[config.mk]
export PLATFORM = ihp-sg13g2
export DESIGN_NAME = code_entry_lock
export DESIGN_NICKNAME = d
export VERILOG_FILES = /design/src/rtl/code_entry_lock.sv
export SDC_FILE = /design/constraint.sdc
export NUM_CORES = 1
export LEC_CHECK = 0
export ABC_AREA = 1
export CELL_PAD_IN_SITES_DETAIL_PLACEMENT = 1
export CELL_PAD_IN_SITES_GLOBAL_PLACEMENT = 1
export CORE_ASPECT_RATIO = 1.2
export CORE_MARGIN = 22
export CORE_UTILIZATION = 50
export CTS_CLUSTER_DIAMETER = 200
export DETAILED_ROUTE_END_ITERATION = 7
export DONT_BUFFER_PORTS = 1
export GPL_TIMING_DRIVEN = 1
export HOLD_SLACK_MARGIN = 0.05
export PLACE_DENSITY = 0.92
export SYNTH_ARGS = -nofsm -noshare
export SYNTH_HDL_FRONTEND = slang
export SYNTH_SLANG_ARGS = --single-unit
export TNS_END_PERCENT = 10
[constraint.sdc]
create_clock -name clk -period 3.8 [get_ports clk]
set_input_delay 0.57 -clock clk [delete_from_list [all_inputs] [get_ports clk]]
set_output_delay 0.57 -clock clk [all_outputs]
set_load 0.02 [all_outputs]
[src/rtl/code_entry_lock.sv]
// code_entry_lock: debounced digit-entry front end driving open/fail levels.
// Optional failure lockout is built only when CODE_LOCKOUT_EN is defined.
module code_entry_lock_db #(
  parameter int unsigned CYCLES = 4
) (
  input  logic clk,
  input  logic rst,
  input  logic raw,
  output logic pulse
);

  localparam int unsigned CW = $clog2(CYCLES + 1);

  logic          s1;
  logic          s2;
  logic          level;
  logic          level_q;
  logic [CW-1:0] cnt;

  always_ff @(posedge clk or negedge rst) begin
    if (!rst) begin
      s1      <= 1'b0;
      s2      <= 1'b0;
      level   <= 1'b0;
      level_q <= 1'b0;
      cnt     <= '0;
    end else begin
      s1      <= raw;
      s2      <= s1;
      level_q <= level;
      if (s2 == level) begin
        cnt <= '0;
      end else if (cnt == CW'(CYCLES - 1)) begin
        level <= s2;
        cnt   <= '0;
      end else begin
        cnt <= cnt + 1'b1;
      end
    end
  end

  assign pulse = level & ~level_q;

endmodule

module code_entry_lock #(
  parameter int unsigned DIGITS         = 4,
  parameter int unsigned DIGIT_W        = 4,
  parameter logic [DIGITS*DIGIT_W-1:0] CODE = 16'h1234,
  parameter int unsigned DB_CYCLES      = 1000000,
  parameter int unsigned MAX_FAIL       = 3,
  parameter int unsigned LOCKOUT_CYCLES = 500000000
) (
  input  logic               clk,
  input  logic               rst,
  input  logic [DIGIT_W-1:0] sw,
  input  logic               btn_enter,
  input  logic               btn_clear,
  input  logic               btn_lock,
  output logic               open,
  output logic               fail,
  output logic               entry_active,
  output logic [3:0]         digit_cnt,
  output logic [3:0]         fail_cnt,
  output logic               locked_out
);

  localparam int unsigned W = DIGITS * DIGIT_W;

  typedef enum logic [2:0] {
    S_IDLE,
    S_ENTRY,
    S_CHECK,
    S_OPEN,
    S_FAIL
  } state_t;

  state_t             state;
  logic [W-1:0]       entry;
  logic [DIGIT_W-1:0] sw_s1;
  logic [DIGIT_W-1:0] sw_s2;
  logic               enter_p;
  logic               clear_p;
  logic               lock_p;
  logic               blocked;
  logic               do_enter;
  logic               do_clear;
  logic [3:0]         fail_nxt;
  logic               last_digit;

  always_ff @(posedge clk or negedge rst) begin
    if (!rst) begin
      sw_s1 <= '0;
      sw_s2 <= '0;
    end else begin
      sw_s1 <= sw;
      sw_s2 <= sw_s1;
    end
  end

  code_entry_lock_db #(.CYCLES(DB_CYCLES)) u_db_enter (
    .clk  (clk),
    .rst  (rst),
    .raw  (btn_enter),
    .pulse(enter_p)
  );

  code_entry_lock_db #(.CYCLES(DB_CYCLES)) u_db_clear (
    .clk  (clk),
    .rst  (rst),
    .raw  (btn_clear),
    .pulse(clear_p)
  );

  code_entry_lock_db #(.CYCLES(DB_CYCLES)) u_db_lock (
    .clk  (clk),
    .rst  (rst),
    .raw  (btn_lock),
    .pulse(lock_p)
  );

  // Lock outranks clear, clear outranks enter.
  assign do_clear   = clear_p & ~lock_p & ~blocked;
  assign do_enter   = enter_p & ~clear_p & ~lock_p & ~blocked;
  assign fail_nxt   = (fail_cnt == 4'hF) ? 4'hF : fail_cnt + 4'd1;
  assign last_digit = ((digit_cnt + 4'd1) == 4'(DIGITS));

  assign entry_active = (state == S_ENTRY);

`ifdef CODE_LOCKOUT_EN
  localparam int unsigned LW = $clog2(LOCKOUT_CYCLES + 1);

  logic [LW-1:0] lock_timer;
  logic          lock_trip;

  assign blocked   = locked_out;
  assign lock_trip = (32'(fail_nxt) >= MAX_FAIL);
`else
  assign blocked    = 1'b0;
  assign locked_out = 1'b0;
`endif

  always_ff @(posedge clk or negedge rst) begin
    if (!rst) begin
      state     <= S_IDLE;
      entry     <= '0;
      digit_cnt <= '0;
      open      <= 1'b0;
      fail      <= 1'b0;
      fail_cnt  <= '0;
`ifdef CODE_LOCKOUT_EN
      locked_out <= 1'b0;
      lock_timer <= '0;
`endif
    end else begin
`ifdef CODE_LOCKOUT_EN
      if (locked_out) begin
        if (lock_timer <= LW'(1)) begin
          locked_out <= 1'b0;
          lock_timer <= '0;
          fail_cnt   <= '0;
        end else begin
          lock_timer <= lock_timer - 1'b1;
        end
      end
`endif
      if (lock_p) begin
        state     <= S_IDLE;
        open      <= 1'b0;
        fail      <= 1'b0;
        digit_cnt <= '0;
        entry     <= '0;
      end else begin
        unique case (state)
          S_IDLE, S_ENTRY, S_FAIL: begin
            if (do_clear) begin
              if (state == S_ENTRY) begin
                state     <= S_IDLE;
                digit_cnt <= '0;
                entry     <= '0;
              end else if (state == S_FAIL) begin
                state <= S_IDLE;
                fail  <= 1'b0;
              end
            end else if (do_enter) begin
              entry     <= (entry << DIGIT_W) | W'(sw_s2);
              digit_cnt <= digit_cnt + 4'd1;
              fail      <= 1'b0;
              state     <= last_digit ? S_CHECK : S_ENTRY;
            end
          end
          S_CHECK: begin
            digit_cnt <= '0;
            entry     <= '0;
            if (entry == CODE) begin
              state    <= S_OPEN;
              open     <= 1'b1;
              fail_cnt <= '0;
            end else begin
              state    <= S_FAIL;
              fail     <= 1'b1;
              fail_cnt <= fail_nxt;
`ifdef CODE_LOCKOUT_EN
              if (lock_trip) begin
                locked_out <= 1'b1;
                lock_timer <= LW'(LOCKOUT_CYCLES);
              end
`endif
            end
          end
          S_OPEN: begin
            state <= S_OPEN;
          end
          default: begin
            state <= S_IDLE;
          end
        endcase
      end
    end
  end

endmodule

==> metrics, run 1 <==
WL/cell=27.7 µm; Worst Path Arrival=2090 ps; Setup Crit Path Kind=reg2reg; Mapped Area=8570 µm²; Rel. slew slack=85.1%; Fin Clk Skew=17.6 ps; sequential-to-total area share from yosys stat=62.3%; multi-input logic area=2770 µm²; actual slew at the worst max-slew pin=373 ps; hold path depth=0; Yosys reg bits=109; clk slew on worst S/H paths=30 ps; Pre-Repair DR Iteration Count=4; first-pass GRT wire length=23500 µm; # IOs=21; Num CTS Buffers=17; Ant. Diodes=0; final core occ=56.1%; worst-skew pair later-pin latency=300 ps; CP max stage cell=nand4_1; postcts setup bufs=0; final hold vios=0; Yosys cell types=27; clock root buffer=buf_8; P&R area growth vs syn=8.93%; Sink Count=109; crit path max fanout=4; total wire length=14400 µm; Final min period=1920 ps; RSZ-0062 raised after global routing=false; die area=30700 µm²; VDD IR max=4.38 mV; crit path from=u_db_clear.cnt[1]$_DFF_PN0_; status=complete, but fails checks; max_cap viols=0; Placer Congestion=0.482; via count of the first global-routing pass=3565; CTS tree=built; row count=37; pin count of the biggest net entering global routing=110; R2R Path Start=u_db_clear.cnt[1]$_DFF_PN0_; WL Metal2=8870 µm; Net Count, Synth=507; share of layout cells above drive strength 1=7.92%; DIE WIDTH=164 µm; hold buffers post-CTS=0; power per cell area=271 nW/µm²; Avg Synthesized Cell Area=17.2 µm²; crit share post-route=50.5%; Core Area=16600 µm²; Reg area=5340 µm²; IO buf count=0; Critical Path RT=3970 ps; DRC=0; hold_sp=sw_s1[3]$_DFF_PN0_; Cell Count, Final, Fillers Out=518; Yosys warning total=1; CP peak stage delay=220 ps; DP HPWL=9090 µm; fmax=521 MHz; initial antenna violation count=0; type of destination of the critical path=register; placed instance count=498; # setup viols final=0; ANT nets after route=0; failing checks=max-fanout violations; PostCTS Resize Cnt=0; cells along the critical path=nand2_2 > nor3_2 > nand4_1 > nor3_2 > nand3_1 > nor3_2 > nand3_1 > nor3_2 > nand2_2 > nand2b_2 > nor2b_2; startpoint types=register; hold_ws=193 ps; reg2reg path depth=11; fin. max-slew vios=0; drt initial violations=178; GRT Total Usage=6.56%; Vias/cell=6.61; Static Leak=454 nW; CP most frequent cell=nor3_2; Synth Instances=498; worst hold path class=reg2reg; H-tree levels=4; n_taps=0; Starting Density=51.5%; WL Metal4=261 µm; final setup TNS=0 ps; maximum clock insertion buffer count=2; routed vias=3422; Die H=187 µm; Final nets=526; max-fanout violation count=1; grt ovf=0; Metal3 wire len=5230 µm; number of fill cells=1050
path summary, 6_finish.rpt:
path                                                end  slack [ps]
setup / recovery           u_db_clear.cnt[19]$_DFF_PN0_        1880
hold / removal                       sw_s2[3]$_DFF_PN0_         190
setup reg to reg           u_db_clear.cnt[19]$_DFF_PN0_        1880
hold reg to reg                      sw_s2[3]$_DFF_PN0_         190
max in group asynchronous      digit_cnt[1]$_DFFE_PN0P_        3330
min in group asynchronous  u_db_clear.cnt[12]$_DFF_PN0_         400
Yosys cell counts:
| library cell | instances | share of area [%] |
|---|---|---|
| a21o_1 | 3 | 0.44 |
| a21oi_1 | 5 | 0.53 |
| a22oi_1 | 1 | 0.13 |
| and2_1 | 5 | 0.53 |
| and4_1 | 2 | 0.34 |
| buf_1 | 7 | 0.59 |
| dfrbpq_1 | 109 | 62 |
| inv_1 | 75 | 4.8 |
| mux2_1 | 3 | 0.63 |
| nand2_1 | 49 | 4.1 |
| nand2_2 | 5 | 0.63 |
| nand2b_1 | 2 | 0.21 |
| nand2b_2 | 2 | 0.34 |
| nand3_1 | 18 | 1.9 |
| nand3b_1 | 2 | 0.30 |
| nand4_1 | 7 | 0.89 |
| nor2_1 | 80 | 6.8 |
| nor2_2 | 2 | 0.25 |
| nor2b_1 | 6 | 0.63 |
| nor2b_2 | 5 | 0.74 |
| nor3_1 | 54 | 5.7 |
| nor3_2 | 10 | 1.9 |
| nor4_1 | 10 | 1.3 |
| o21ai_1 | 31 | 3.3 |
| tielo | 1 | 0.085 |
| xnor2_1 | 1 | 0.17 |
| xor2_1 | 3 | 0.51 |
worst max-delay path: cells and delay by family, from the launching register on:
family,cells,cell delay (ps)
DFF,1,210
and+or+nand+nor,11,1580
cells by family after synthesis:
logic type | count (synthesis) | share of synthesized area, %
XOR/XNOR | 4 | 0.677
flip-flops | 109 | 62.3
buffers and inverters | 82 | 5.35
multiplexers | 3 | 0.635
other | 1 | 0.0847
AO/OA/AOI/OAI | 40 | 4.38
AND/OR/NAND/NOR | 259 | 26.6
cell type report:
cell class | instances | share of cell area [%]
clock inverter | 3 | 0.175
tie | 1 | 0.0777
sequential | 109 | 57.2
timing repair buffer | 7 | 0.544
clock buffer | 17 | 8.02
inverter | 75 | 4.37
multi-input combinational | 306 | 29.6
sequential cells by signal (all words and copies together) (netlist names), 3 cells and up:
name / count
u_db_enter.cnt: 20
digit_cnt: 4
sw_s2: 4
u_db_clear.cnt: 20
sw_s1: 4
entry: 16
u_db_lock.cnt: 20
fail_cnt: 4
state: 3
report_power, final:
part           internal (mW)  total (mW)  switching (mW)
logic                0.00423      0.0164          0.0122
clock network          0.632       0.951           0.318
registers               1.56        1.57         0.00457
routing by layer:
| metal | vias to the layer above | part of all wire, % | track usage (%) |
|---|---|---|---|
| Metal5 | - | 0 | 0 |
| Metal4 | 0 | 1.8 | 0.130 |
| Metal3 | 50 | 36 | 8.26 |
| Metal2 | 1628 | 62 | 19.0 |
| Metal1 | 1744 | - | - |
cell usage in the layout (no fill, tap or decap), types with 5 or more instances in the layout:
master and instances:
nand4_1 7, nand2_2 5, inv_1 78, o21ai_1 31
buf_1 7, and2_1 5, nor2_1 80, nor3_2 10
nand3_1 18, nor2b_1 6, dfrbpq_1 109, nor4_1 10
buf_16 16, a21oi_1 5, nor3_1 54, nand2_1 49
nor2b_2 5
stage by stage:
stage	setup slack (ps)	cell area, µm²	total power [mW]
finish	1880	9340	2.53
global route	1680	9340	2.58
CTS	1890	9340	2.54
detailed placement	1950	8570	1.59
global placement	2110	8570	1.59
floorplan	2240	8570	1.59
No activity file was read; power rests on OpenSTA's default activity.
==> run 2: changes to the inputs <==
Settings changed: ABC_AREA 1 to 0, PLACE_DENSITY 0.92 to 0.91.
Clock period 3.8 ns to 2 ns, I/O delays scaled along.
==> metrics, run 2 <==
PostCTS Resize Cnt=0 (unchanged); postcts setup bufs=0 (unchanged); first-pass GRT wire length=24400 µm (+3.7%); Static Leak=521 nW (+15%); CP Depth=6 (-5); Sink Count=109 (unchanged); commonest non-fill, non-tap cell in the layout=dfrbpq_1; VDD IR max=6.48 mV (+48%); Synth top cells by count=dfrbpq_1, nor2_1, nand2_1; Synth Instances=507 (+1.8%); Place WS=511 ps (-1440 ps); crit path from=state[2]$_DFFE_PN0P_; Mapped Area=9180 µm² (+7.0%); Metal3 wire len=5310 µm (+1.5%); worst hold path class=in2async; drt initial violations=245 (+38%); maximum clock insertion buffer count=2 (unchanged); via count of the first global-routing pass=3693 (+3.6%); Final WS setup=480 ps (-1400 ps); reg2reg path depth=6 (-5); grt ovf=0 (unchanged); total wire length=14800 µm (+3.2%); Worst Path Arrival=1680 ps (-410 ps); GRT Total Usage=6.47% (-0.090 points); H-tree levels=4 (unchanged); WL Metal4=452 µm (+73%); # IOs=21 (unchanged); R2R setup slack=480 ps (-1400 ps); R2R Path Start=state[2]$_DFFE_PN0P_; cells along the critical path=buf_1 > a221oi_1 > a221oi_1 > buf_1 > o21ai_1 > o21ai_1; max-fanout violation count=1 (unchanged); actual slew at the worst max-slew pin=458 ps (+84.1 ps); Fin Clk Skew=7.20 ps (-10.4 ps); area post-placement=9050 µm² (+5.5%); P&R area growth vs syn=8.19%; final setup TNS=0 ps (unchanged); Starting Density=50.5% (-1.0 points); max_cap viols=0 (unchanged); Yosys warning total=1 (unchanged); CP max stage cell=a221oi_1; Ant. Diodes=0 (unchanged); pin count of the biggest net entering global routing=110 (unchanged); hold buffers post-CTS=7 (+7); die area=32300 µm² (+5.2%); Net Count, Synth=516 (+1.8%); Worst Path Buf+Inv=2 (+2); Critical Path RT=2160 ps (-1810 ps); fmax=658 MHz (+26%); ys flop type=dfrbpq_1; CTS tree=built; status=complete, but fails checks; Final nets=530 (+0.76%); # setup viols final=0 (unchanged); final core occ=54.6% (-1.5 points); crit-path leading delay family=compound AO/OA/AOI/OAI gates; RSZ-0062 raised after global routing=false; design area=9930 µm² (+6.3%); type of destination of the critical path=register; WL Metal2=9060 µm (+2.2%); startpoint types=register; crit path max fanout=8 (+4); Yosys cell types=35 (+30%); most frequent cells in the layout=dfrbpq_1, nor2_1, nand2_1, xnor2_1, o21ai_1; end of the critical path=digit_cnt[3]$_DFFE_PN0P_; DIE WIDTH=168 µm (+2.5%); Placer Congestion=0.499 (+3.6%); Yosys reg bits=109 (unchanged); fin. max-slew vios=0 (unchanged); Core Area=18200 µm² (+9.2%); end of the worst register-to-register path=digit_cnt[3]$_DFFE_PN0P_; crit share post-route=76.0% (+26 points); IO buf count=0 (unchanged); Synth top area share=58.2% (-4.1 points); Setup Crit Path Kind=reg2reg; failing checks=max-fanout violations; CP peak stage delay=430 ps (+210 ps); synth top area cells=dfrbpq_1, xnor2_1, nor2_1; routed vias=3531 (+3.2%); Num CTS Buffers=17 (unchanged); DRC=0 (unchanged); worst-skew pair later-pin latency=290 ps (about the same); Tot Pwr=4.83 mW (+91%); Avg Synthesized Cell Area=18.1 µm² (+5.1%); Die H=192 µm (+2.6%); row count=39 (+5.4%); leading area contributor after synthesis=dfrbpq_1; WL/cell=28.4 µm (+2.4%); n_taps=0 (unchanged); initial antenna violation count=0 (unchanged); Vias/cell=6.76 (+2.4%); ANT nets after route=0 (unchanged); Top Registers=u_db_clear.cnt: 20 flops, u_db_enter.cnt: 20 flops, u_db_lock.cnt: 20 flops; Final min period=1520 ps (-398 ps); most numerous cell in the Yosys netlist=dfrbpq_1; Rel. slew slack=81.8% (-3.4 points); power per cell area=486 nW/µm² (+79%); DP HPWL=9330 µm (+2.7%); final hold vios=0 (unchanged); sequential-to-total area share from yosys stat=58.2% (-4.1 points); share of layout cells above drive strength 1=4.21% (-3.7 points); clock root buffer=buf_8; Pre-Repair DR Iteration Count=4 (unchanged); clk slew on worst S/H paths=30 ps (about the same)
[run 2: cell count changes after synthesis, sizes merged, moves of 11 or more]
cell / change
buf: +21
inv: -51
nand4: +11
nor3: -52
xnor2: +37
xor2: +18
[run 2: logic make-up after synthesis]
kind of cell | share of synthesized area (%)
compound gates | 4.57
xor+xnor | 9.33
buf+inv | 4.09
flops | 58.2
mux | 0.989
other cells | 0.0791
simple gates | 22.7
[run 2: stage by stage]
step | hold slack (ps) | cells
3_3_place_gp | 185 | 495
2_1_floorplan | 184 | 507
6_report | 114 | 522
5_1_grt | 109 | 522
3_5_place_dp | 185 | 495
4_1_cts | 133 | 522
[run 2: report_power, final]
part / total (mW) / switching (mW) / internal, mW
Clock: 1.80 / 0.603 / 1.20
Combinational: 0.0382 / 0.0200 / 0.0181
Sequential: 2.99 / 0.0152 / 2.97
Total: 4.83 / 0.639 / 4.19
[run 2: layout make-up]
cell class                 instances  area [µm²]
multi-input combinational        345        3450
sequential                       109        5340
inverter                          24         131
tie                                1        7.26
clock inverter                     3        16.3
fill                            1116        8260
clock buffer                      17         749
timing repair buffer              23         230
[run 2: metal layers]
metal	part of all wire, %	track usage [%]	vias up
Metal4	3.1	0	0
Metal1	-	-	1800
Metal5	0	0	-
Metal3	36	8.09	70
Metal2	61	19.3	1661
[run 2: how the worst min path moves through the flow]
stage	cells after the start	from	slack, ps	end
CTS	0	rst	130	u_db_enter.cnt[2]$_DFF_PN0_
global placement	0	sw_s1[0]$_DFF_PN0_	180	sw_s2[0]$_DFF_PN0_
global route	0	rst	110	u_db_enter.cnt[0]$_DFF_PN0_
floorplan	0	sw_s1[0]$_DFF_PN0_	180	sw_s2[0]$_DFF_PN0_
finish	0	rst	110	u_db_enter.cnt[2]$_DFF_PN0_
detailed placement	0	sw_s1[3]$_DFF_PN0_	180	sw_s2[3]$_DFF_PN0_
